[config.mk]
export PLATFORM = ihp-sg13g2
export DESIGN_NAME = shift_branch_sequencer
export DESIGN_NICKNAME = d
export VERILOG_FILES = /design/src/rtl/shift_branch_sequencer.sv
export SDC_FILE = /design/constraint.sdc
export NUM_CORES = 1
export LEC_CHECK = 0
export ABC_AREA = 1
export BUFFER_PORTS_ARGS = -buffer_cell sg13g2_buf_4
export CELL_PAD_IN_SITES_DETAIL_PLACEMENT = 1
export CELL_PAD_IN_SITES_GLOBAL_PLACEMENT = 2
export CORE_ASPECT_RATIO = 0.9
export CORE_MARGIN = 20
export CORE_UTILIZATION = 32
export CTS_CLUSTER_SIZE = 7
export DETAILED_ROUTE_END_ITERATION = 8
export GPL_TIMING_DRIVEN = 0
export PLACE_DENSITY_LB_ADDON = 0.1
export SLEW_MARGIN = 30
export SYNTH_ARGS = -nofsm -noshare
export SYNTH_HDL_FRONTEND = slang
export SYNTH_SLANG_ARGS = --single-unit
[constraint.sdc]
create_clock -name clock -period 3.4 [get_ports clock]
set_input_delay 0.68 -clock clock [delete_from_list [all_inputs] [get_ports clock]]
set_output_delay 0.68 -clock clock [all_outputs]
set_load 0.01 [all_outputs]
[src/rtl/shift_branch_sequencer.sv]
// Purpose : multi-cycle controller for the RegFile/shift/compare slice; sequences one
//           shift (SHL #8, SHL #imm) or branch (BEQ/BNE) command at a time.
// Latency : shift = accept + 4 cycles (READ, EXEC, WB, DONE); branch = accept + 3 (READ, EXEC, DONE).
// Backpressure: cmd_ready is high only in IDLE (also in DONE when SHIFT_SEQ_PIPE_ACCEPT_EN is defined);
//           cmd_* inputs are ignored whenever cmd_ready is low.
// Ports   : clock/reset (async, active-high); cmd_valid/cmd_ready/cmd_op/cmd_src/cmd_rs/cmd_rt/cmd_rd/cmd_imm
//           command handshake; rf_read1/rf_read2/rf_write_reg/rf_write_data/rf_reg_write to RegFile;
//           shift_src/shift_amt/eor_ne/ir_imm datapath selects; shifted/branch_decide from datapath;
//           result/branch_taken last outcomes; done one-cycle completion pulse.
// Config  : define SHIFT_SEQ_PIPE_ACCEPT_EN to accept the next command in the DONE cycle.
module shift_branch_sequencer #(
    parameter int DATA_W = 16,
    parameter int REG_AW = 4,
    parameter int IMM_W  = 12
) (
    input  logic              clock,
    input  logic              reset,
    input  logic              cmd_valid,
    output logic              cmd_ready,
    input  logic [1:0]        cmd_op,
    input  logic              cmd_src,
    input  logic [REG_AW-1:0] cmd_rs,
    input  logic [REG_AW-1:0] cmd_rt,
    input  logic [REG_AW-1:0] cmd_rd,
    input  logic [IMM_W-1:0]  cmd_imm,
    output logic [REG_AW-1:0] rf_read1,
    output logic [REG_AW-1:0] rf_read2,
    output logic [REG_AW-1:0] rf_write_reg,
    output logic [DATA_W-1:0] rf_write_data,
    output logic              rf_reg_write,
    output logic              shift_src,
    output logic              shift_amt,
    output logic              eor_ne,
    output logic [IMM_W-1:0]  ir_imm,
    input  logic [DATA_W-1:0] shifted,
    input  logic              branch_decide,
    output logic [DATA_W-1:0] result,
    output logic              branch_taken,
    output logic              done
);

    typedef enum logic [2:0] {
        S_IDLE = 3'd0,
        S_READ = 3'd1,
        S_EXEC = 3'd2,
        S_WB   = 3'd3,
        S_DONE = 3'd4
    } state_t;

    state_t              state_q,        state_d;
    logic                is_branch_q,    is_branch_d;
    logic [REG_AW-1:0]   rf_read1_q,     rf_read1_d;
    logic [REG_AW-1:0]   rf_read2_q,     rf_read2_d;
    logic [REG_AW-1:0]   rf_write_reg_q, rf_write_reg_d;
    logic                rf_reg_write_q, rf_reg_write_d;
    logic                shift_src_q,    shift_src_d;
    logic                shift_amt_q,    shift_amt_d;
    logic                eor_ne_q,       eor_ne_d;
    logic [IMM_W-1:0]    ir_imm_q,       ir_imm_d;
    logic [DATA_W-1:0]   result_q,       result_d;
    logic                branch_taken_q, branch_taken_d;
    logic                done_q,         done_d;
    logic                accept;

    // Ready is gated by reset so nothing can be accepted while reset is held.
`ifdef SHIFT_SEQ_PIPE_ACCEPT_EN
    assign cmd_ready = ((state_q == S_IDLE) || (state_q == S_DONE)) && !reset;
`else
    assign cmd_ready = (state_q == S_IDLE) && !reset;
`endif
    assign accept = cmd_valid && cmd_ready;

    always_comb begin
        state_d        = state_q;
        is_branch_d    = is_branch_q;
        rf_read1_d     = rf_read1_q;
        rf_read2_d     = rf_read2_q;
        rf_write_reg_d = rf_write_reg_q;
        shift_src_d    = shift_src_q;
        shift_amt_d    = shift_amt_q;
        eor_ne_d       = eor_ne_q;
        ir_imm_d       = ir_imm_q;
        result_d       = result_q;
        branch_taken_d = branch_taken_q;
        rf_reg_write_d = 1'b0;
        done_d         = 1'b0;

        // All selects/addresses are captured at accept, so they are already
        // stable during READ and hold until the next accept.
        if (accept) begin
            is_branch_d    = cmd_op[1];
            rf_read1_d     = cmd_rs;
            rf_read2_d     = cmd_rt;
            rf_write_reg_d = cmd_rd;
            shift_src_d    = cmd_src;
            shift_amt_d    = (cmd_op == 2'b01);
            eor_ne_d       = (cmd_op == 2'b10);
            ir_imm_d       = cmd_imm;
        end

        case (state_q)
            S_IDLE: begin
                if (accept) begin
                    state_d = S_READ;
                end
            end
            S_READ: begin
                state_d = S_EXEC;
            end
            S_EXEC: begin
                if (is_branch_q) begin
                    branch_taken_d = branch_decide;
                    done_d         = 1'b1;
                    state_d        = S_DONE;
                end else begin
                    result_d       = shifted;
                    rf_reg_write_d = 1'b1;
                    state_d        = S_WB;
                end
            end
            S_WB: begin
                done_d  = 1'b1;
                state_d = S_DONE;
            end
            S_DONE: begin
                state_d = accept ? S_READ : S_IDLE;
            end
            default: begin
                state_d = S_IDLE;
            end
        endcase
    end

    // Registered outputs: done and rf_reg_write are set on entry to their
    // state so they are glitch-free and drop asynchronously on reset.
    always_ff @(posedge clock or posedge reset) begin
        if (reset) begin
            state_q        <= S_IDLE;
            is_branch_q    <= 1'b0;
            rf_read1_q     <= '0;
            rf_read2_q     <= '0;
            rf_write_reg_q <= '0;
            rf_reg_write_q <= 1'b0;
            shift_src_q    <= 1'b0;
            shift_amt_q    <= 1'b0;
            eor_ne_q       <= 1'b0;
            ir_imm_q       <= '0;
            result_q       <= '0;
            branch_taken_q <= 1'b0;
            done_q         <= 1'b0;
        end else begin
            state_q        <= state_d;
            is_branch_q    <= is_branch_d;
            rf_read1_q     <= rf_read1_d;
            rf_read2_q     <= rf_read2_d;
            rf_write_reg_q <= rf_write_reg_d;
            rf_reg_write_q <= rf_reg_write_d;
            shift_src_q    <= shift_src_d;
            shift_amt_q    <= shift_amt_d;
            eor_ne_q       <= eor_ne_d;
            ir_imm_q       <= ir_imm_d;
            result_q       <= result_d;
            branch_taken_q <= branch_taken_d;
            done_q         <= done_d;
        end
    end

    assign rf_read1      = rf_read1_q;
    assign rf_read2      = rf_read2_q;
    assign rf_write_reg  = rf_write_reg_q;
    assign rf_write_data = result_q;
    assign rf_reg_write  = rf_reg_write_q;
    assign shift_src     = shift_src_q;
    assign shift_amt     = shift_amt_q;
    assign eor_ne        = eor_ne_q;
    assign ir_imm        = ir_imm_q;
    assign result        = result_q;
    assign branch_taken  = branch_taken_q;
    assign done          = done_q;

endmodule
==> results of run 1 <==
==> layer usage <==
metal,vias up,wire (um)
Metal2,865,5710
Metal5,-,0
Metal1,1079,-
Metal4,0,51
Metal3,10,4530
==> power by group through the flow <==
stage	sequential (mW)	combinational, mW	clock [mW]
floorplan	1.32	0.331	0
global placement	1.29	0.888	0
detailed placement	1.29	0.929	0
CTS	1.28	0.930	0.248
global route	1.30	0.992	0.269
finish	1.28	0.903	0.237
==> worst reg2reg max path, stage by stage (launching register included) <==
cell      delay (ns)
dfrbpq_1        0.22
inv_1           0.08
nand4_1         0.16
buf_4           0.12
buf_1           0.16
buf_8           0.12
buf_1           0.18
nand2_2         0.06
nand2_1         0.05
==> cells by family after synthesis <==
group / share of synthesized area
DFF: 0.610
and+or+nand+nor: 0.241
buffers and inverters: 0.104
AOI/OAI and AO/OA: 0.0452
==> layout make-up <==
| cell class | count | area (um^2) | share of cell area |
|---|---|---|---|
| Inverter | 22 | 120 | 0.0202 |
| Timing Repair Buffer | 133 | 1760 | 0.296 |
| Buffer | 32 | 299 | 0.0504 |
| Multi-Input combinational cell | 131 | 1150 | 0.193 |
| Clock buffer | 9 | 131 | 0.0220 |
| Clock inverter | 6 | 32.7 | 0.00550 |
| Sequential cell | 50 | 2450 | 0.413 |
==> worst max path at each step <==
stage,start,cells after the start,slack [ns],to
detailed placement,reset,8,0.93,cmd_ready
floorplan,reset,3,0.88,cmd_ready
global route,reset,8,0.84,cmd_ready
CTS,reset,8,0.94,cmd_ready
finish,reset,8,0.98,cmd_ready
global placement,reset,5,0.33,cmd_ready
==> layout by cell type, fill, tap and decap left out, types with 2 or more instances in the layout <==
| master | Yosys | layout |
|---|---|---|
| inv_1 | 22 | 28 |
| nand2_2 | 9 | 9 |
| buf_8 | 2 | 2 |
| buf_1 | 20 | 44 |
| buf_4 | 3 | 121 |
| buf_2 | 7 | 7 |
| nor2_1 | 2 | 2 |
| nand4_1 | 29 | 29 |
| o21ai_1 | 20 | 20 |
| nand2_1 | 65 | 65 |
| dfrbpq_1 | 50 | 50 |
==> stage by stage <==
step	instances	total power, mW	setup slack [ns]	cell area (um^2)
after floorplan	235	1.65	0.877	4020
after global placement	344	2.18	0.334	5600
after detailed placement	368	2.22	0.928	5770
after CTS	383	2.46	0.936	5940
after global routing	383	2.56	0.843	5940
final	383	2.42	0.985	5940
==> impl_results.md, run 1 <==
- Share of Yosys cell area claimed by the top area cell type: 0.610
- R2R setup slack: 2.13 ns
- Synth cell types: 17
- Post-CTS setup buffers: 0
- WP data required: 2.72 ns
- Max VDD drop: 4.35 mV
- CP dominant cell by count: buf_1
- Min Tclk post-route: 2.42 ns
- Slowest cell on crit path: buf_1
- CTS tree: built
- Synthesized Nets: 282
- Min-delay src: rf_read2[2]
- Mapped Area: 4020 um^2
- Top_reg_cell synth: dfrbpq_1
- DRC violations left: 0
- Yosys reg bits: 50
- Crit-path cells: buf_4, inv_1, buf_1, buf_1, buf_1, buf_1, and2_1, buf_4
- # Max-Cap Violations: 0
- Die area: 23100 um^2
- Fin crit share: 0.710
- Setup TNS: 0 ns
- Worst-case clock buffer depth: 2
- Psw: 0.632 mW
- GP Congestion: 0.512
- Number of vias per cell: 5.10
- Area growth from synthesis to layout: 47.8%
- Pins over their fanout limit: 0
- Fraction of layout cells with a size suffix above 1: 0.368
- Yosys warning total: 1
- Max reg flops: 16
- Reg2reg start: state_q[1]
- Antenna Diode Count: 0
- Max Clock Skew: 0.00237 ns
- P_leak: 390 nW
- Vias in the first global route: 2185
- Metal2 GRT Util: 0.154
- H-tree depth: 3
- Total I/O pin count: 110
- Core Area: 12000 um^2
- Sw frac: 0.262
- Most area-consuming cells after synthesis: dfrbpq_1 61%, nand2_1 12%, nand4_1 7.9%, o21ai_1 4.5%, buf_1 3.6%
- Fill cells: 818
- Chip width: 158 um
- Total number of vias: 1954
- Worst EP arrival: 1.74 ns
- Worst r2r path cells: 8
- Row count: 27
- Final setup fails: 0
- Crit Path Max Fanout: 8
- HPWL Detailed: 8530 um
- Reg power frac: 0.529
- Max_slew headroom: 0.905
- CP Class: in -> out
- Clock power share: 0.098
- Post-synthesis sequential area ratio: 0.610
- Hold WS: 0.298 ns
- Clock-pin slew of the registers on the worst-case setup and hold paths: 0.05 ns
- Root Buffer: buf_4
- Metal4 Resource Use GR: 0
- Mean Syn Cell Area: 17.1 um^2
- GRT Util Overall: 0.0614
- Worst-Skew Late Latency: 0.24 ns
- Routed len/inst: 26.9 um
- Chip Height: 146 um
- Hold Crit Depth: 2
- Cts hold-fix bufs: 0
- Status: completed
- Global routing usage on Metal3: 0.0968
- Total gr overflow: 0
- WP buf/inv: 7
- Initial antenna violation count: 0
- Most common cell in the synthesized netlist: nand2_1
- Hold Crit Class: reg -> reg
- RSZ-0062 raised after global routing: false
- Comb power frac: 0.374
- Starting Density: 0.335
- Cell Pwr Density: 407 nW/um^2
- Peak Freq: 414 MHz
- Total Routed Length: 10300 um
- DRT Pass-1 Iters: 4
- DRT iter0 DRCs: 82
- Synth top cells by count: 65 x nand2_1, 50 x dfrbpq_1, 29 x nand4_1
- Global route hottest layer: Metal2
- Hold EP: rf_read2[2]
- Detail Route Antenna Nets: 0
- CTS buffer count: 9
- R2R Path End: is_branch_q
- Final slew viol count: 0
- Delay-heaviest family, CP: buffers and inverters
- Post-synthesis instance total: 235
- CP Capture Type: output port
- Dominant cell type by area after synthesis: dfrbpq_1
- Startpoint Class: input port
- Int Pwr: 1.78 mW
- Measured slew at the worst slew-check pin: 0.238 ns
- Hold Fails Final Rpt: 0
- Final #Nets: 426
- Final core occ: 0.495
- Port Buffers: 109
- CP max stage delay: 0.27 ns
- Tapcells: 0
- Clock sinks: 50
- First-pass GRT wire length: 15500 um
- CTS resizes: 0
- Largest net degree at the start of global routing: 9
Power figures use the tool's default switching activity.
==> run 2: changes to the inputs <==
CORE_UTILIZATION = 27   (was 32)
clock period = 1.9 ns   (was 3.4 ns; I/O delays follow)
==> run 2 against run 1 <==
Sequential share of layout area about the same; die area increased by 13%; cell count unchanged; clock power increased by 81%; worst setup slack got worse by 0.84 ns; critical path depth decreased by 1; clock skew increased by 0.0056 ns; total power increased by 79%; via count decreased by 2.1%; combinational power increased by 78%; routed wire length increased by 0.76%; critical endpoint unchanged.
==> impl_results.md, run 2 (synthesis results as in run 1) <==
- Fraction of layout cells with a size suffix above 1: 0.373
- Area growth from synthesis to layout: 47.9%
- Antenna Diode Count: 0
- Status: completed
- GRT Util Overall: 0.0560
- R2R Path End: rf_read1[3]
- Fin crit share: 0.922
- Total gr overflow: 0
- Total I/O pin count: 110
- Total number of vias: 1913
- Chip Height: 156 um
- Most frequent cells in the layout: 121 x buf_4, 65 x nand2_1, 50 x dfrbpq_1
- Final core occ: 0.423
- Most common cell after layout, fill and taps aside: buf_4
- Reg2reg start: state_q[1]
- Number of vias per cell: 4.99
- Setup TNS: 0 ns
- Worst-case clock buffer depth: 2
- Core Area: 14000 um^2
- Port Buffers: 109
- Final setup fails: 0
- Peak Freq: 571 MHz
- Highest routed layer: Metal4
- Root Buffer: buf_4
- Area of the multi-input gates: 1150 um^2
- Row count: 29
- Detail Route Antenna Nets: 0
- First-pass GRT wire length: 15900 um
- HPWL Detailed: 8520 um
- CP dominant cell by count: buf_1
- Crit-path cells: nor3_2, buf_2, buf_1, buf_8, buf_1, and2_1, buf_4
- Reg area: 2450 um^2
- CTS buffer count: 9
- Hold Crit Class: reg -> reg
- Crit Path Max Fanout: 8
- CP Class: reg -> out
- Clock sinks: 50
- Max VDD drop: 7.82 mV
- Pins over their fanout limit: 0
- Measured slew at the worst slew-check pin: 0.258 ns
- Worst-Skew Late Latency: 0.24 ns
- Chip width: 169 um
- GP Congestion: 0.520
- Metal3 Routed Length: 4650 um
- CTS tree: built
- Post-CTS setup buffers: 0
- Largest net degree at the start of global routing: 9
- Wire length on Metal4: 4 um
- Routed len/inst: 27.1 um
- Cell Pwr Density: 728 nW/um^2
- Hold Fails Final Rpt: 0
- P_leak: 519 nW
- Max reg flops: 16
- Worst r2r path cells: 8
- DRT Metal2 WL: 5720 um
- Worst Setup EP: cmd_ready
- DRT iter0 DRCs: 72
- Worst EP arrival: 1.37 ns
- Final #Nets: 426
- CP max stage delay: 0.21 ns
- Crit path from: state_q[2]
- DRT Pass-1 Iters: 3
- Fill cells: 982
- RSZ-0062 raised after global routing: false
- Min Tclk post-route: 1.75 ns
- Max_slew headroom: 0.897
- DRC violations left: 0
- Tapcells: 0
- R2R setup slack: 0.61 ns
- Clock-pin slew of the registers on the worst-case setup and hold paths: 0.05 ns
- Startpoint Class: register
- Starting Density: 0.286
- CP Capture Type: output port
- Max Clock Skew: 0.00802 ns
- Slowest cell on crit path: dfrbpq_1
- # Max-Cap Violations: 0
- Vias in the first global route: 2200
- Die area: 26200 um^2
- WP data required: 1.52 ns
- Total Routed Length: 10400 um
- Final slew viol count: 0
- H-tree depth: 3
- Initial antenna violation count: 0
- Min-delay src: ir_imm[10]
==> run 2: cell count changes in the layout (fill, tap and decap cells not counted) <==
cell / previous run / this run
buf_1: 44 / 42
buf_2: 7 / 9
==> run 2: worst max-delay path: cells and delay by family (launching register included) <==
kind                   cells  cell delay [ns]
buffers and inverters      5             0.69
flip-flops                 1             0.21
AND/OR/NAND/NOR            2             0.24
==> run 2: cell type report <==
| type | instances | share of cell area |
|---|---|---|
| Timing Repair Buffer | 133 | 0.296 |
| Buffer | 32 | 0.0507 |
| Inverter | 22 | 0.0202 |
| Multi-Input combinational cell | 131 | 0.193 |
| Clock inverter | 6 | 0.00550 |
| Clock buffer | 9 | 0.0220 |
| Sequential cell | 50 | 0.412 |
==> run 2: repair_timing <==
action,4_1_cts,5_1_grt
gates resized for setup,0,1
endpoints found under the setup margin,0,1
hold buffers,0,0
endpoints found under the hold margin,0,0
==> run 2: worst min-delay path by stage <==
| stage | to | slack (ns) | cells past startpoint |
|---|---|---|---|
| 2_1_floorplan | is_branch_q | 0.28 | 2 |
| 3_3_place_gp | branch_taken | 0.28 | 2 |
| 3_5_place_dp | ir_imm[8] | 0.29 | 2 |
| 4_1_cts | ir_imm[5] | 0.30 | 3 |
| 5_1_grt | ir_imm[5] | 0.28 | 3 |
| 6_report | ir_imm[10] | 0.30 | 2 |
==> run 2: stage by stage <==
step	cell area, um^2	total power, mW	cells	setup WS [ns]	hold slack, ns
finish	5940	4.32	383	0.148	0.298
global route	5940	4.60	383	0.00702	0.284
CTS	5940	4.41	383	0.0204	0.298
detailed placement	5780	3.97	368	0.0363	0.286
global placement	5600	3.91	344	0.0362	0.281
floorplan	4020	2.95	235	0.413	0.280
==> run 2: power breakdown <==
group	total [mW]	switching, mW	internal [mW]
combinational	1.61	0.693	0.918
clock	0.428	0.243	0.184
sequential	2.28	0.194	2.09
==> run 2: routing by layer <==
layer,vias to the layer above,global-route usage
Metal1,1082,-
Metal2,829,0.139
Metal3,2,0.0906
Metal4,0,0
Metal5,-,0
==> run 3: changes to the inputs <==
CORE_MARGIN = default   (was 20)
GPL_TIMING_DRIVEN = default   (was 0)
SKIP_LAST_GASP = 1   (was default)
==> run 3 against run 2 <==
Maximum frequency grew 34%; total power is 3.6% lower; cell area fell by 4.2%; critical path depth down 4; clock skew decreased by 0.0043 ns; sequential cell count unchanged; count of clock-buffer cells in the layout is the same; combinational power fell by 11%; worst hold slack gained 0.00096 ns; register-to-register slack gained 0.18 ns; routed wire length decreased by 10%; largest cell class unchanged; highest routed layer is now Metal3.
==> impl_results.md, run 3 (synthesis results as in run 1) <==
- Worst-case clock buffer depth: 2
- Detail Route Antenna Nets: 0
- Area of the multi-input gates: 1150 um^2
- DRT iter0 DRCs: 75
- Highest routed layer: Metal3
- Worst-Skew Late Latency: 0.23 ns
- Setup WS pre-CTS: 0.451 ns
- Core Area: 14500 um^2
- Fill cells: 1011
- Wire length on Metal4: 0 um
- CP Capture Type: output port
- P_leak: 567 nW
- Cts hold-fix bufs: 0
- Die area: 24700 um^2
- Hold Crit Class: reg -> reg
- WP buf/inv: 1
- Measured slew at the worst slew-check pin: 0.318 ns
- Final #Nets: 401
- Starting Density: 0.276
- DRT Pass-1 Iters: 4
- H-tree depth: 3
- Setup TNS: 0 ns
- Hold Crit Depth: 2
- Vias in the first global route: 2165
- GP Congestion: 0.514
- Port Buffers: 109
- Crit path from: state_q[2]
- Total I/O pin count: 110
- Status: completed
- Initial antenna violation count: 0
- Most common cell after layout, fill and taps aside: buf_4
- DRT Metal2 WL: 5100 um
- Critical path depth in cells: 3
- Hold Fails Final Rpt: 0
- Reg2reg start: state_q[2]
- Delay-heaviest family, CP: simple AND/OR/NAND/NOR gates
- Crit-path cells: nor3_2, and2_1, buf_4
- Metal3 Routed Length: 4220 um
- Max VDD drop: 14.8 mV
- Setup WS post-layout: 0.588 ns
- Cell Pwr Density: 732 nW/um^2
- Antenna Diode Count: 0
- Chip width: 164 um
- WP data required: 1.52 ns
- Area growth from synthesis to layout: 41.7%
- Routed len/inst: 26.0 um
- Fraction of layout cells with a size suffix above 1: 0.369
- Slowest cell on crit path: dfrbpq_1
- Final slew viol count: 0
- Number of vias per cell: 5.16
- Clock-pin slew of the registers on the worst-case setup and hold paths: 0.05 ns
- Reg area: 2450 um^2
- Total gr overflow: 0
- CP max stage delay: 0.21 ns
- Min Tclk post-route: 1.31 ns
- Worst r2r path cells: 5
- Most frequent cells in the layout: 118 x buf_4, 65 x nand2_1, 50 x dfrbpq_1
- # Max-Cap Violations: 0
- Max reg flops: 16
- Tapcells: 0
- CP Class: reg -> out
- Final setup fails: 0
- Largest net degree at the start of global routing: 9
- CTS buffer count: 9
- CTS resizes: 0
- Root Buffer: buf_4
- Max Clock Skew: 0.00371 ns
- Min-delay src: ir_imm[8]
- Total Routed Length: 9320 um
- Post-CTS setup buffers: 0
- Pins over their fanout limit: 0
- GRT Util Overall: 0.0539
- Startpoint Class: register
- Row count: 30
- Max_slew headroom: 0.873
- Chip Height: 151 um
- HPWL Detailed: 7690 um
- Total number of vias: 1846
- CTS tree: built
- DRC violations left: 0
- Placed cell areas: 5530 um^2
- Clock sinks: 50
- RSZ-0062 raised after global routing: false
- Peak Freq: 762 MHz
- Fin cells: 358
- Fin crit share: 0.691
- Crit Path Max Fanout: 5
- Dpl cells: 343
- First-pass GRT wire length: 14500 um
- Design area: 5690 um^2
- Worst EP arrival: 0.93 ns
run 3: cell types whose count changed in the layout (fill, tap and decap cells not counted), sizes merged:
cell  previous run  this run
buf            174       149
run 3: area by class of cell:
class,instances,share of cell area
Clock buffer,9,0.0229
Clock inverter,6,0.00574
Inverter,22,0.0210
Multi-Input combinational cell,131,0.202
Sequential cell,50,0.430
Timing Repair Buffer,140,0.318
run 3: layer usage:
metal,vias to the layer above,track usage
Metal5,-,0
Metal3,0,0.0880
Metal2,817,0.133
Metal1,1029,-
Metal4,0,0
run 3: worst min-delay path, cell delays in order (launching register included):
cell and delay [ns]:
dfrbpq_1 0.19, nand2_1 0.04, nand2_1 0.04
run 3: metrics by stage:
stage                      util  hold WS [ns]  total power, mW
final                     0.392         0.299             4.17
after global routing      0.392         0.285             4.45
after CTS                 0.392         0.294             4.25
after detailed placement  0.381         0.288             3.81
after global placement    0.381         0.287             3.80
after floorplan               -         0.280             2.95
run 3: report_power, final:
part | internal, mW | switching [mW]
Sequential | 2.09 | 0.209
Combinational | 0.807 | 0.634
Clock | 0.184 | 0.242
run 3: worst paths after layout:
check	slack [ns]	end
worst max-delay path	0.59	cmd_ready
worst min-delay path	0.30	ir_imm[8]
worst max register to register	0.79	result[3]
worst min register to register	0.30	ir_imm[8]
max in group asynchronous	0.72	result[1]
min in group asynchronous	0.51	is_branch_q
